==> config.mk <==
export PLATFORM = ihp-sg13g2
export DESIGN_NAME = cacheline_adapter
export DESIGN_NICKNAME = d
export VERILOG_FILES = /design/src/rtl/cacheline_adapter.sv
export SDC_FILE = /design/constraint.sdc
export NUM_CORES = 1
export LEC_CHECK = 0
export BUFFER_PORTS_ARGS = -buffer_cell sg13g2_buf_1
export CAP_MARGIN = 10
export CELL_PAD_IN_SITES_DETAIL_PLACEMENT = 1
export CELL_PAD_IN_SITES_GLOBAL_PLACEMENT = 1
export CORE_MARGIN = 20
export CORE_UTILIZATION = 40
export DETAILED_ROUTE_END_ITERATION = 16
export HOLD_SLACK_MARGIN = 0.12
export PLACE_DENSITY = 0.86
export SYNTH_ARGS = -nofsm -noshare
export SYNTH_HDL_FRONTEND = slang
export SYNTH_SLANG_ARGS = --single-unit
==> constraint.sdc <==
create_clock -name clk -period 2.1 [get_ports clk]
set_input_delay 0.315 -clock clk [delete_from_list [all_inputs] [get_ports clk]]
set_output_delay 0.315 -clock clk [all_outputs]
set_load 0.05 [all_outputs]
==> src/rtl/cacheline_adapter.sv <==
// Converts 256-bit cacheline read/write requests into four 64-bit memory beats.
// Read beats are tagged by address; only beats for the pending line are kept.
module cacheline_adapter (
    input  logic         clk,
    input  logic         rst,
    input  logic [31:0]  dfp_addr,
    input  logic         dfp_read,
    input  logic         dfp_write,
    input  logic [255:0] dfp_wdata,
    output logic [255:0] dfp_rdata,
    output logic         dfp_resp,
    output logic [31:0]  bmem_addr,
    output logic         bmem_read,
    output logic         bmem_write,
    output logic [63:0]  bmem_wdata,
    input  logic         bmem_ready,
    input  logic [31:0]  bmem_raddr,
    input  logic [63:0]  bmem_rdata,
    input  logic         bmem_rvalid
);

    typedef enum logic [2:0] {
        IDLE,
        READ_REQ,
        READ_WAIT,
        WRITE,
        RESP
    } state_e;

    state_e         state_q, state_d;
    logic [1:0]     cnt_q, cnt_d;
    logic [31:0]    addr_q, addr_d;
    logic [255:0]   line_q, line_d;
    logic [255:0]   wdata_q, wdata_d;

    always_ff @(posedge clk or negedge rst) begin
        if (!rst) begin
            state_q <= IDLE;
            cnt_q   <= 2'd0;
            addr_q  <= 32'd0;
            line_q  <= 256'd0;
            wdata_q <= 256'd0;
        end else begin
            state_q <= state_d;
            cnt_q   <= cnt_d;
            addr_q  <= addr_d;
            line_q  <= line_d;
            wdata_q <= wdata_d;
        end
    end

    always_comb begin
        state_d    = state_q;
        cnt_d      = cnt_q;
        addr_d     = addr_q;
        line_d     = line_q;
        wdata_d    = wdata_q;
        dfp_resp   = 1'b0;
        bmem_addr  = 32'd0;
        bmem_read  = 1'b0;
        bmem_write = 1'b0;
        bmem_wdata = 64'd0;

        case (state_q)
            IDLE: begin
                // Write wins when both requests are raised together.
                if (dfp_write) begin
                    addr_d  = {dfp_addr[31:5], 5'b0};
                    wdata_d = dfp_wdata;
                    cnt_d   = 2'd0;
                    state_d = WRITE;
                end else if (dfp_read) begin
                    addr_d  = {dfp_addr[31:5], 5'b0};
                    cnt_d   = 2'd0;
                    state_d = READ_REQ;
                end
            end
            READ_REQ: begin
                bmem_read = 1'b1;
                bmem_addr = addr_q;
                if (bmem_ready) state_d = READ_WAIT;
            end
            READ_WAIT: begin
                if (bmem_rvalid && (bmem_raddr == addr_q)) begin
                    line_d[{cnt_q, 6'd0} +: 64] = bmem_rdata;
                    if (cnt_q == 2'd3) state_d = RESP;
                    else               cnt_d   = cnt_q + 2'd1;
                end
            end
            WRITE: begin
                bmem_write = 1'b1;
                bmem_addr  = addr_q;
                bmem_wdata = wdata_q[{cnt_q, 6'd0} +: 64];
                if (bmem_ready) begin
                    if (cnt_q == 2'd3) state_d = RESP;
                    else               cnt_d   = cnt_q + 2'd1;
                end
            end
            RESP: begin
                dfp_resp = 1'b1;
                state_d  = IDLE;
            end
            default: state_d = IDLE;
        endcase
    end

    assign dfp_rdata = line_q;

endmodule
## Yosys cells after proc, flatten, opt, wreduce, memory -nomap -nowiden

Index checks and enable logic that the tools add are counted.

- Eq/ne operators: 10
- Reduce and logical (&&, ||, !) cells: 10
- Divide/modulo/power cells: 0
- Order comparisons: 0
- Bitwise logic cells: 0
- $mul: 0
- Mux-type cells: 21
- $add $sub $neg: 2
- Shifts and indexed selects: 3

Operators by type and width:

| cell | number |
|---|---|
| bitwise mux 256 bit | 1 |
| variable shift 64 x 10 -> 256 bit (first input constant) | 1 |
| indexed part select 256 x 9 -> 64 bit | 1 |
| indexed part select 64 x 10 -> 256 bit | 1 |
| 2-to-1 mux 32 bit | 3 |
| 2-to-1 mux 64 bit | 1 |
| == test 32 bit | 1 |
| 2-to-1 mux 3 bit | 6 |
| case mux 3 bit (4 select lines) | 1 |
| 2-to-1 mux 2 bit | 5 |
| negator 8 -> 10 bit | 1 |
| AND reduction 4 bit | 2 |
| == test 3 x 2 -> 1 bit (second input constant) | 2 |
| inequality test 2 bit (second input constant) | 3 |
| case mux 2 bit (3 select lines) | 1 |
| AND reduction 2 bit | 3 |
| == test 3 x 1 -> 1 bit (second input constant) | 1 |
| == test 3 bit (second input constant) | 1 |
| logical NOT 3 bit | 1 |
| 2-to-1 mux 1 bit | 3 |
| inequality test 3 bit (second input constant) | 1 |
| nonzero test 3 bit | 1 |
| adder 2 x 1 -> 2 bit (second input constant) | 1 |
| == test 2 bit (second input constant) | 1 |
| other kinds (3) | 3 |

- Latch bits: 0
- Word-level logic and storage cells: 51
- Register bits: 549
- Memories: 0
- Memory bits (read-only): 0
- RAM bits: 0
- Input bits: 390

## Longest topological paths before layout

Gate-level depths: netlist of run 1.

- Word-level depth: 4
- Depth in mapped cells: 11
- Gate-level depth less buffers: 6

## Least setup slack after synthesis of run 1

OpenSTA, ideal clock, no wires.

- Kind: register to output
- Start: register cnt_q[0]
- End: output bmem_wdata[14]
- Required time: 1.785 ns
- Cell stages (with the launch flop): 6
- Arrival: 1.384 ns
- Slack: 0.401 ns
- Cell sequence: dfrbpq_1 -> buf_4 -> buf_2 -> buf_1 -> mux4_1 -> nor2b_1

- Word-level cells in the longest chain between the ends: 2

RTL lines:

| element | RTL line | text |
|---|---|---|
| start: declaration | 31 | `logic [1:0] cnt_q, cnt_d;` |
| start signal: assignment | 45 | `cnt_q <= cnt_d;` |
| indexed part select 256 x 9 -> 64 bit | 93 | `bmem_wdata = wdata_q[{cnt_q, 6'd0} +: 64];` |
| 2-to-1 mux 64 bit | 64 | `case (state_q)` |
| end: declaration | 15 | `output logic [63:0] bmem_wdata,` |

Every way passes these cells.

## Worst setup path after layout of run 1

- Start: register cnt_q[0]
- End: output bmem_wdata[51]

Same word-level chain as after synthesis.

==> run_results.csv, run 1 <==
group,metric,value,unit
run_status,outcome,"complete, but fails checks",
run_status,failed_checks,"fanout limit",
floorplan,effective_utilization_at_floorplan,0.405,
detailed_routing,route.detailed.vias_per_inst,7.04,
global_route,grt_first_pass_wirelength,189,mm
layout,layout.core_utilization,0.544,
detailed_routing,route.antenna.remaining_nets,0,
detailed_routing,wl_metal4,6.93,mm
sta,final-setup-viol-count,0,
sta,rsz_0062_raised_after_global_routing,"yes",
cts,tritoncts,"built",
power,seq_power_share,0.492,
cts,cts_buffer_count,85,
floorplan,num_rows,85,
detailed_routing,route.final.wire_length,141,mm
detailed_routing,drt-initial-drc-count,1433,
logic_synthesis,synth-warning-count,1,
cts,worstSkewPairLatency,0.34,ns
sta,slew_violations,0,
power,cellLeakagePower,3250,nW
layout,share_of_cells_above_drive_strength_1,0.102,
power,power_density,689,mW/mm^2
detailed_routing,top_layer,"Metal5",
power,power.share.combinational,0.246,
sta,min_period,1.99,ns
sta,finalHoldViolCount,0,
setup_path,worstSetupStartpointType,"register",
placed_design,gp_congestion,0.663,
logic_synthesis,multiplexer_area_fraction_after_synthesis,0.290,
floorplan,floorplan.core_area,0.104,sq mm
layout,syn_to_final_growth,34.5,%
setup_path,worst-endpoint-required,1.78,ns
floorplan,die-area,0.133,sq mm
detailed_routing,dr_wl_metal3,60.1,mm
layout,num-nets-final,2970,
detailed_routing,vias,18300,
setup_path,worst-endpoint-arrival,1.68,ns
global_route,pin_count_of_the_biggest_net_entering_global_routing,17,
sta,setup_ws,0.108,ns
power,power.switching_fraction,0.239,
sta,max_clock_freq,502,MHz
run,cap_viol_max_count,0,
global_route,grt.overflow.total,0,
power,p_int,29.7,mW
logic_synthesis,synth_area_per_cell,29.4,sq um
power,switchingPower,9.35,mW
sta,fanout_violations,1,
sta,worst_pin_slew,0.572,ns
floorplan,io_pins,745,
cts,clkSlewWorstSetupHoldPaths,0.03,ns
global_route,grt_antenna_before_repair,7,
logic_synthesis,synth_ff_type,"sg13g2_dfrbpq_1",
power,clkPwrFrac,0.262,
placed_design,placement.cell_area,0.0499,sq mm
cts,htreeDepth,4,
logic_synthesis,synth_comb_area_leader,"multiplexers",
setup_path,critPathCaptureType,"primary output",
power,ir_worst_vdd,10.5,mV
cts,clockRootBuffer,"sg13g2_buf_16",
setup_path,worst-setup-path-type,"register to primary output",
logic_synthesis,synthCells,1435,
logic_synthesis,synth-compound-area-share,0.00250,
logic_synthesis,sequential_cell_area_fraction_in_the_yosys_report,0.632,
floorplan,die_x,365,microns
detailed_routing,detailedRoute.firstPassIterationCount,5,
logic_synthesis,syn-cell-area,0.0421,sq mm
logic_synthesis,synthSimpleGateAreaFrac,0.0345,
placed_design,buffer_ports.inserted,734,
setup_path,crit_path_max_fanout,7,
detailed_routing,drc_errors,0,
logic_synthesis,synth.lib_cells_used.distinct,29,
sta,worst_clock_skew,0.0116,ns
floorplan,num_tap_cells,0,
cts,tritoncts_num_sinks,544,
logic_synthesis,yosys_register_bits,544,
global_route,first_global_vias,18700,
global_route,globalRouteTotalUtil,0.131,
placed_design,dp_hpwl,93.6,mm
detailed_routing,metal2_length,73.9,mm
logic_synthesis,synth-xor-area-share,0.00654,
floorplan,dieHeight,365,microns
detailed_routing,routedWlPerCell,54.4,microns
layout,postLayoutCellArea,0.0567,sq mm
sta,slew_headroom,0.772,
cts,ctsLongestPathBuffers,3,
min_path,hp-class,"input port to register",
placed_design,dpl_worst_slack,0.102,ns
sta,timing.final.crit_share,0.949,
## path summary, 6_finish.rpt
path                                   startpoint                         end  slack [ns]  depth (start not counted)
setup / recovery             cnt_q[0]$_DFFE_PN0P_              bmem_wdata[51]        0.11                          6
hold / removal                        dfp_addr[9]       addr_q[9]$_DFFE_PN0P_        0.17                          2
setup reg to reg            addr_q[6]$_DFFE_PN0P_  dfp_rdata[232]$_DFFE_PN0P_        0.19                         10
hold reg to reg            state_q[0]$_DFFE_PN0P_      state_q[0]$_DFFE_PN0P_        0.31                          2
max in group asynchronous                     rst  dfp_rdata[171]$_DFFE_PN0P_        0.54                          5
min in group asynchronous                     rst  dfp_rdata[196]$_DFFE_PN0P_        0.75                          2
## placed cells by master, fill, tap and decap left out
cell type / netlist / final
sg13g2_a21o_1: 3 / 3
sg13g2_a22oi_1: 2 / 2
sg13g2_and2_1: 28 / 28
sg13g2_antennanp: 0 / 2
sg13g2_buf_1: 39 / 852
sg13g2_buf_16: 6 / 99
sg13g2_buf_2: 25 / 46
sg13g2_buf_4: 5 / 14
sg13g2_buf_8: 23 / 94
sg13g2_dfrbpq_1: 544 / 544
sg13g2_dlygate4sd3_1: 0 / 144
sg13g2_inv_1: 4 / 4
sg13g2_mux2_1: 534 / 534
sg13g2_mux2_2: 5 / 5
sg13g2_mux4_1: 64 / 64
sg13g2_nand2_1: 8 / 8
sg13g2_nand2b_1: 20 / 20
sg13g2_nand3_1: 3 / 3
sg13g2_nand3b_1: 2 / 2
sg13g2_nand4_1: 9 / 9
sg13g2_nor2_1: 9 / 9
sg13g2_nor2b_1: 67 / 64
sg13g2_nor2b_2: 1 / 4
sg13g2_nor3_1: 4 / 4
sg13g2_nor4_1: 1 / 1
sg13g2_nor4_2: 3 / 3
sg13g2_o21ai_1: 5 / 5
sg13g2_or3_1: 1 / 1
sg13g2_tielo: 1 / 5
sg13g2_xnor2_1: 16 / 16
sg13g2_xor2_1: 3 / 3
## stage by stage
stage          setup TNS, ns  hold WS, ns  cells  power, mW
3_5_place_dp               0        0.304   2349       27.9
6_report                   0        0.175   2592       39.1
5_1_grt              -0.0147        0.119   2592       40.0
4_1_cts                    0        0.120   2573       38.1
3_3_place_gp               0        0.302   2343       27.6
2_1_floorplan              0        0.299   1439       24.7
## critical path, stage by stage (launching register included)
cell,delay (ns)
sg13g2_dfrbpq_1,0.19
sg13g2_buf_8,0.10
sg13g2_buf_4,0.16
sg13g2_buf_2,0.23
sg13g2_mux4_1,0.27
sg13g2_nor2b_1,0.23
sg13g2_buf_8,0.15
## layer usage
metal	vias to the layer above	track usage
Metal4	15	0.00924
Metal5	-	0.000180
Metal1	7995	-
Metal2	9538	0.330
Metal3	708	0.198
## flip-flops by register name, summed over array words and instances (netlist names)
| register | flops |
|---|---|
| dfp_rdata | 256 |
| wdata_q | 256 |
| addr_q | 27 |
| state_q | 3 |
| cnt_q | 2 |
## logic make-up after synthesis
kind of cell / after synthesis
multiplexers: 603
flip-flops: 544
AND/OR/NAND/NOR: 156
buffers and inverters: 102
XOR/XNOR: 19
AO/OA/AOI/OAI: 10
other: 1
## repair_timing
| item | CTS | global route |
|---|---|---|
| hold buffers | 127 | 17 |
| endpoints found under the setup margin | 0 | 31 |
| setup buffers | 0 | 0 |
| hold endpoints to repair | 127 | 17 |
| gates resized for setup | 0 | 10 |
## Yosys cell counts, types with 4 or more instances
library cell | instances | area, sq um
sg13g2_nor2b_1 | 67 | 608
sg13g2_buf_16 | 6 | 272
sg13g2_buf_1 | 39 | 283
sg13g2_dfrbpq_1 | 544 | 26600
sg13g2_buf_8 | 23 | 543
sg13g2_buf_4 | 5 | 72.6
sg13g2_nor2_1 | 9 | 65.3
sg13g2_and2_1 | 28 | 254
sg13g2_mux2_2 | 5 | 99.8
sg13g2_nand2_1 | 8 | 58.1
sg13g2_xnor2_1 | 16 | 232
sg13g2_inv_1 | 4 | 21.8
sg13g2_mux4_1 | 64 | 2440
sg13g2_o21ai_1 | 5 | 45.4
sg13g2_nand2b_1 | 20 | 181
sg13g2_nand4_1 | 9 | 98.0
sg13g2_mux2_1 | 534 | 9690
sg13g2_nor3_1 | 4 | 36.3
sg13g2_buf_2 | 25 | 227
## cell type report
cell class	instances	area, sq um
inverter	4	21.8
antenna	2	10.9
fill	5932	47400
clock buffer	97	4400
sequential	544	26600
timing repair buffer	1152	11500
tie	5	36.3
multi-input combinational	788	14100
## power groups by stage
stage	sequential, mW	clock (mW)	combinational (mW)
2_1_floorplan	18.5	0	6.12
3_3_place_gp	18.9	0	8.63
3_5_place_dp	19.1	0	8.84
4_1_cts	19.0	10.0	9.12
5_1_grt	19.4	10.6	10.0
6_report	19.2	10.2	9.63
Note: power is estimated with default switching activity, not from simulation.
==> run 2: changes to the inputs <==
--- a/config.mk
+++ b/config.mk
@@ -14,6 +14,7 @@
 export DETAILED_ROUTE_END_ITERATION = 16
 export HOLD_SLACK_MARGIN = 0.12
 export PLACE_DENSITY = 0.86
+export RECOVER_POWER = 25
 export SYNTH_ARGS = -nofsm -noshare
 export SYNTH_HDL_FRONTEND = slang
 export SYNTH_SLANG_ARGS = --single-unit
==> run 2 against run 1 <==
The run still ends with fanout limit unresolved. Power is essentially flat. Utilization fell by 0.14 points. Worst setup slack improved by 0.0015 ns. Global-route usage is the same. Critical path depth stayed put. Non-clock buffer count stayed put. Sequential power is essentially flat. Hold slack about the same. Highest routed layer unchanged. Sequential share of layout area grew 0.12 points. Combinational power about the same. Fmax hardly changed.
==> run_results.csv, run 2 (synthesis results as in run 1) <==
group,metric,value,unit
cts,worstSkewPairLatency,0.34,ns
placed_design,dpl_worst_slack,0.102,ns
sta,max_clock_freq,502,MHz
sta,slew_violations,0,
floorplan,io_pins,745,
setup_path,critPathCaptureType,"primary output",
detailed_routing,route.detailed.vias_per_inst,7.02,
global_route,pin_count_of_the_biggest_net_entering_global_routing,17,
setup_path,length_in_cells_of_the_worst_reg_to_reg_path,10,
run,cap_viol_max_count,0,
cts,clockRootBuffer,"sg13g2_buf_16",
floorplan,num_tap_cells,0,
sta,final-setup-viol-count,0,
sta,timing.final.crit_share,0.948,
layout,final_cell_mix,"875 x sg13g2_buf_1, 544 x sg13g2_dfrbpq_1, 534 x sg13g2_mux2_1",
setup_path,worst-endpoint-arrival,1.68,ns
detailed_routing,routedWlPerCell,54.4,microns
setup_path,timing.critical_path.slowest_cell_delay,0.26,ns
cts,clkSlewWorstSetupHoldPaths,0.03,ns
setup_path,worst-setup-path-type,"register to primary output",
global_route,grt.overflow.total,0,
detailed_routing,drc_errors,0,
floorplan,dieHeight,365,microns
sta,rsz_0062_raised_after_global_routing,"yes",
cts,tritoncts_num_sinks,544,
floorplan,die-area,0.133,sq mm
detailed_routing,vias,18200,
sta,setup_ws,0.109,ns
setup_path,critPathLaunch,"cnt_q[0]$_DFFE_PN0P_",
run_status,failed_checks,"fanout limit",
sta,min_period,1.99,ns
setup_path,crit_top_cell,"sg13g2_buf_8",
placed_design,dp_hpwl,93.6,mm
placed_design,numPlacedInstances,2349,
cts,ctsLongestPathBuffers,3,
floorplan,floorplan.core_area,0.104,sq mm
sta,fanout_violations,1,
placed_design,buffer_ports.inserted,734,
power,ir_worst_vdd,10.5,mV
global_route,grt_antenna_before_repair,7,
detailed_routing,route.antenna.remaining_nets,0,
layout,syn_to_final_growth,34.1,%
setup_path,cells_traversed_along_the_worst_timing_path,"buf_8 -> buf_4 -> buf_2 -> mux4_1 -> nor2b_1 -> buf_8",
detailed_routing,drt-initial-drc-count,1396,
global_route,globalRouteTotalUtil,0.131,
setup_path,worstSetupStartpointType,"register",
placed_design,gp_congestion,0.663,
cts,tritoncts,"built",
cts,postCtsSetupRepairBufs,0,
sta,worst_pin_slew,0.554,ns
setup_path,worst_path_max_delay_cell,"sg13g2_mux4_1",
run_status,outcome,"complete, but fails checks",
setup_path,worst-endpoint-required,1.78,ns
sta,worst_clock_skew,0.00999,ns
setup_path,crit-reg2reg-capture,"dfp_rdata[243]$_DFFE_PN0P_",
global_route,grt_first_pass_wirelength,189,mm
detailed_routing,detailedRoute.firstPassIterationCount,5,
setup_path,setup.worst_path.end,"bmem_wdata[51]",
layout,post_layout_nonfiller_instances,2592,
cts,cts_buffer_count,85,
setup_path,r2r_start,"addr_q[11]$_DFFE_PN0P_",
layout,num-nets-final,2970,
power,cellLeakagePower,3250,nW
power,power_density,691,mW/mm^2
global_route,first_global_vias,18700,
cts,htreeDepth,4,
detailed_routing,route.final.wire_length,141,mm
layout,share_of_cells_above_drive_strength_1,0.0934,
setup_path,crit_path_max_fanout,7,
sta,slew_headroom,0.779,
sta,finalHoldViolCount,0,
floorplan,die_x,365,microns
layout,final_common_cell,"sg13g2_buf_1",
floorplan,effective_utilization_at_floorplan,0.405,
floorplan,num_rows,85,
min_path,hp-class,"input port to register",
setup_path,rrSetupSlack,0.21,ns
-- run 2: cell count changes in the layout (fill, tap and decap cells not counted) --
cell / change
sg13g2_buf_4: -1
sg13g2_buf_8: -4
sg13g2_buf_1: +23
sg13g2_buf_16: -1
sg13g2_buf_2: -17
-- run 2: area by class of cell --
type	instances	area (sq um)
diodes	2	10.9
inverters	4	21.8
fillers	5947	47600
flip-flops and latches	544	26600
tie cells	5	36.3
clock buffers	97	4400
multi-input cells	788	14100
repair buffers	1152	11300
-- run 2: metrics by stage --
step | setup TNS (ns) | power, mW | hold slack, ns | utilization | area [sq um]
6_report | 0 | 39.0 | 0.175 | 0.543 | 56500
5_1_grt | -0.0147 | 39.9 | 0.119 | 0.543 | 56500
4_1_cts | 0 | 38.1 | 0.120 | 0.541 | 56300
3_5_place_dp | 0 | 27.9 | 0.304 | 0.479 | 49900
3_3_place_gp | 0 | 27.6 | 0.302 | 0.479 | 49800
2_1_floorplan | 0 | 24.7 | 0.299 | - | 42200
-- run 2: metal layers --
| metal | global-route usage | up-vias | share of wire | wire [microns] |
|---|---|---|---|---|
| Metal2 | 0.330 | 9465 | 0.53 | 74100 |
| Metal4 | 0.00924 | 16 | 0.048 | 6760 |
| Metal3 | 0.198 | 721 | 0.43 | 60000 |
| Metal5 | 0.000180 | - | 0.00088 | 124 |
| Metal1 | - | 7994 | - | - |
-- run 2: how the worst min path moves through the flow --
stage                                   from                        to  slack (ns)  cells after the start
floorplan           wdata_q[100]$_DFFE_PN0P_  wdata_q[100]$_DFFE_PN0P_        0.30                      1
global placement      state_q[0]$_DFFE_PN0P_    state_q[0]$_DFFE_PN0P_        0.30                      2
detailed placement    state_q[0]$_DFFE_PN0P_    state_q[0]$_DFFE_PN0P_        0.30                      2
CTS                           dfp_wdata[228]  wdata_q[228]$_DFFE_PN0P_        0.12                      2
global route                    dfp_addr[19]    addr_q[19]$_DFFE_PN0P_        0.12                      2
finish                          dfp_addr[19]    addr_q[19]$_DFFE_PN0P_        0.18                      2
-- run 2: worst max-delay path, delay by kind of cell (launching register included) --
family / cells / cell delay (ns)
AND/OR/NAND/NOR: 1 / 0.24
buffers and inverters: 4 / 0.64
flip-flops: 1 / 0.19
multiplexers: 1 / 0.26
-- run 2: power by group --
group	internal (mW)	switching (mW)
sequential	17.8	1.40
clock	6.71	3.50
combinational	5.16	4.45
total	29.7	9.35
-- run 2: timing repair --
action / CTS / global route
hold endpoints to repair: 127 / 17
endpoints found under the setup margin: 0 / 31
gates resized for setup: 0 / 10
hold buffers: 127 / 17
==> run 3: changes to the inputs <==
==> config.mk (replaced) <==
export PLATFORM = ihp-sg13g2
export DESIGN_NAME = cacheline_adapter
export DESIGN_NICKNAME = d
export VERILOG_FILES = /design/src/rtl/cacheline_adapter.sv
export SDC_FILE = /design/constraint.sdc
export NUM_CORES = 1
export LEC_CHECK = 0
export CAP_MARGIN = 10
export CELL_PAD_IN_SITES_DETAIL_PLACEMENT = 1
export CELL_PAD_IN_SITES_GLOBAL_PLACEMENT = 2
export CORE_MARGIN = 25
export CORE_UTILIZATION = 40
export DETAILED_ROUTE_END_ITERATION = 16
export DONT_BUFFER_PORTS = 1
export HOLD_SLACK_MARGIN = 0.12
export PLACE_DENSITY = 0.85
export RECOVER_POWER = 25
export SYNTH_ARGS = -nofsm -noshare
export SYNTH_HDL_FRONTEND = slang
export SYNTH_SLANG_ARGS = --single-unit
==> run 3 against run 2 <==
The run still ends with fanout limit unresolved. Clock-buffer cell count is the same. Power shrank 0.23%. Combinational power shrank 0.6%. Sequential share of layout area grew 1.9 points. Hold slack gained 0.085 ns. Via count shrank 15%. First-iteration DRC count shrank 22%. Die area grew 5.6%. Register-to-register slack lost 0.13 ns. Routed wire length shrank 8.6%. Global-route usage shrank 1.9 points. Fmax shrank 1.5%. Largest cell class unchanged. Highest routed layer unchanged.
==> run_results.csv, run 3 (synthesis results as in run 1) <==
group,metric,value,unit
cts,tritoncts_num_sinks,544,
detailed_routing,drt-initial-drc-count,1094,
layout,share_of_cells_above_drive_strength_1,0.131,
min_path,hp-class,"input port to register",
floorplan,dieHeight,375,microns
setup_path,crit_path_max_fanout,8,
detailed_routing,wl_metal4,3.02,mm
setup_path,worst-endpoint-required,2.36,ns
detailed_routing,route.detailed.vias_per_inst,7.65,
sta,rsz_0062_raised_after_global_routing,"no",
global_route,first_global_vias,16200,
detailed_routing,routedWlPerCell,64.0,microns
sta,worst_clock_skew,0.0828,ns
power,power.total,38.9,mW
cts,clkSlewWorstSetupHoldPaths,0.03,ns
sta,final-setup-viol-count,0,
setup_path,worstSetupStartpointType,"register",
detailed_routing,route.final.wire_length,129,mm
layout,final_common_cell,"sg13g2_dfrbpq_1",
layout,syn_to_final_growth,28.9,%
setup_path,worst-endpoint-arrival,2.28,ns
floorplan,die_x,375,microns
run_status,failed_checks,"fanout limit",
floorplan,io_pins,745,
power,power_density,717,mW/mm^2
detailed_routing,route.antenna.remaining_nets,0,
global_route,grt_antenna_before_repair,0,
detailed_routing,vias,15400,
cts,ctsLongestPathBuffers,3,
layout,num_antenna_cells,0,
placed_design,numPlacedInstances,1564,
cts,cts_buffer_count,85,
global_route,pin_count_of_the_biggest_net_entering_global_routing,545,
run_status,outcome,"complete, but fails checks",
run,cap_viol_max_count,0,
global_route,grt.overflow.total,0,
floorplan,num_rows,85,
layout,layout.core_utilization,0.522,
setup_path,rrSetupSlack,0.08,ns
detailed_routing,dr_wl_metal3,56.3,mm
global_route,grt_first_pass_wirelength,171,mm
cts,clockRootBuffer,"sg13g2_buf_16",
floorplan,floorplan.core_area,0.104,sq mm
layout,final_cell_mix,"544 x sg13g2_dfrbpq_1, 534 x sg13g2_mux2_1, 347 x sg13g2_dlygate4sd3_1",
cts,htreeDepth,4,
placed_design,gp_congestion,0.653,
detailed_routing,detailedRoute.firstPassIterationCount,5,
floorplan,effective_utilization_at_floorplan,0.405,
layout,num-nets-final,2394,
sta,fanout_violations,4,
global_route,globalRouteTotalUtil,0.112,
placed_design,buffer_ports.inserted,0,
cts,tritoncts,"built",
sta,min_period,2.02,ns
setup_path,worst-setup-path-type,"register to register",
setup_path,critPathCaptureType,"register",
floorplan,die-area,0.140,sq mm
sta,slew_violations,0,
power,ir_worst_vdd,18.5,mV
cts,worstSkewPairLatency,0.39,ns
placed_design,dp_hpwl,81.8,mm
detailed_routing,drc_errors,0,
detailed_routing,metal2_length,69.5,mm
sta,hold_ws,0.260,ns
floorplan,num_tap_cells,0,
layout,post_layout_nonfiller_instances,2014,
sta,worst_pin_slew,1.28,ns
sta,max_clock_freq,495,MHz
sta,finalHoldViolCount,0,
power,cellLeakagePower,3520,nW
sta,slew_headroom,0.490,
sta,timing.final.crit_share,0.962,
-- run 3: cell count changes in the layout (fill, tap and decap cells not counted), sizes merged --
cell / previous run / this run
antennanp: 2 / 0
dlygate4sd3: 144 / 347
buf: 1105 / 326
-- run 3: per-stage QoR --
stage	setup slack (ns)	instance area (sq um)	setup TNS (ns)
global route	0.00540	54300	0
global placement	0.134	44100	0
CTS	0.0372	54000	0
floorplan	0.401	42200	0
finish	0.0798	54300	0
detailed placement	-0.0387	44100	-0.238
-- run 3: worst paths after layout --
check	startpoint	to	cells past startpoint
max	addr_q[11]$_DFFE_PN0P_	dfp_rdata[202]$_DFFE_PN0P_	11
min	bmem_ready	state_q[0]$_DFFE_PN0P_	3
max reg2reg	addr_q[11]$_DFFE_PN0P_	dfp_rdata[202]$_DFFE_PN0P_	11
min reg2reg	wdata_q[109]$_DFFE_PN0P_	wdata_q[109]$_DFFE_PN0P_	1
max in group asynchronous	rst	wdata_q[66]$_DFFE_PN0P_	2
min in group asynchronous	rst	wdata_q[78]$_DFFE_PN0P_	1
-- run 3: final cells by class --
cell class / instances / area [sq um]
tie: 5 / 36.3
multi-input combinational: 788 / 14100
sequential: 544 / 26600
clock buffer: 97 / 4400
fill: 5608 / 49800
inverter: 4 / 21.8
timing repair buffer: 576 / 9120
-- run 3: worst max-delay path: stages, from the launching register on --
cell and delay, ns:
sg13g2_dfrbpq_1 0.24, sg13g2_xnor2_1 0.13, sg13g2_nand4_1 0.24, sg13g2_nor2_1 0.13, sg13g2_nand4_1 0.17, sg13g2_buf_1 0.16
sg13g2_nor2_1 0.12, sg13g2_buf_8 0.12, sg13g2_buf_4 0.12, sg13g2_buf_8 0.08, sg13g2_buf_1 0.23, sg13g2_mux2_1 0.22
-- run 3: routing by layer --
layer   up-vias  GRT usage  share of wire
Metal5        -          0        0.00032
Metal4        3    0.00210          0.023
Metal3      390      0.176           0.44
Metal2     8165      0.279           0.54
Metal1     6847          -              -
-- run 3: power by group --
part / internal (mW) / switching (mW)
clock network: 6.71 / 3.48
registers: 17.8 / 1.36
logic: 5.31 / 4.25
-- run 3: repair_timing --
item / 4_1_cts / 5_1_grt
pin swaps: 0 / 2
setup buffers: 2 / 1
gates cloned: 0 / 1
hold buffers: 333 / 14
gates resized for setup: 10 / 12
endpoints found under the setup margin: 48 / 162
hold endpoints to repair: 539 / 14
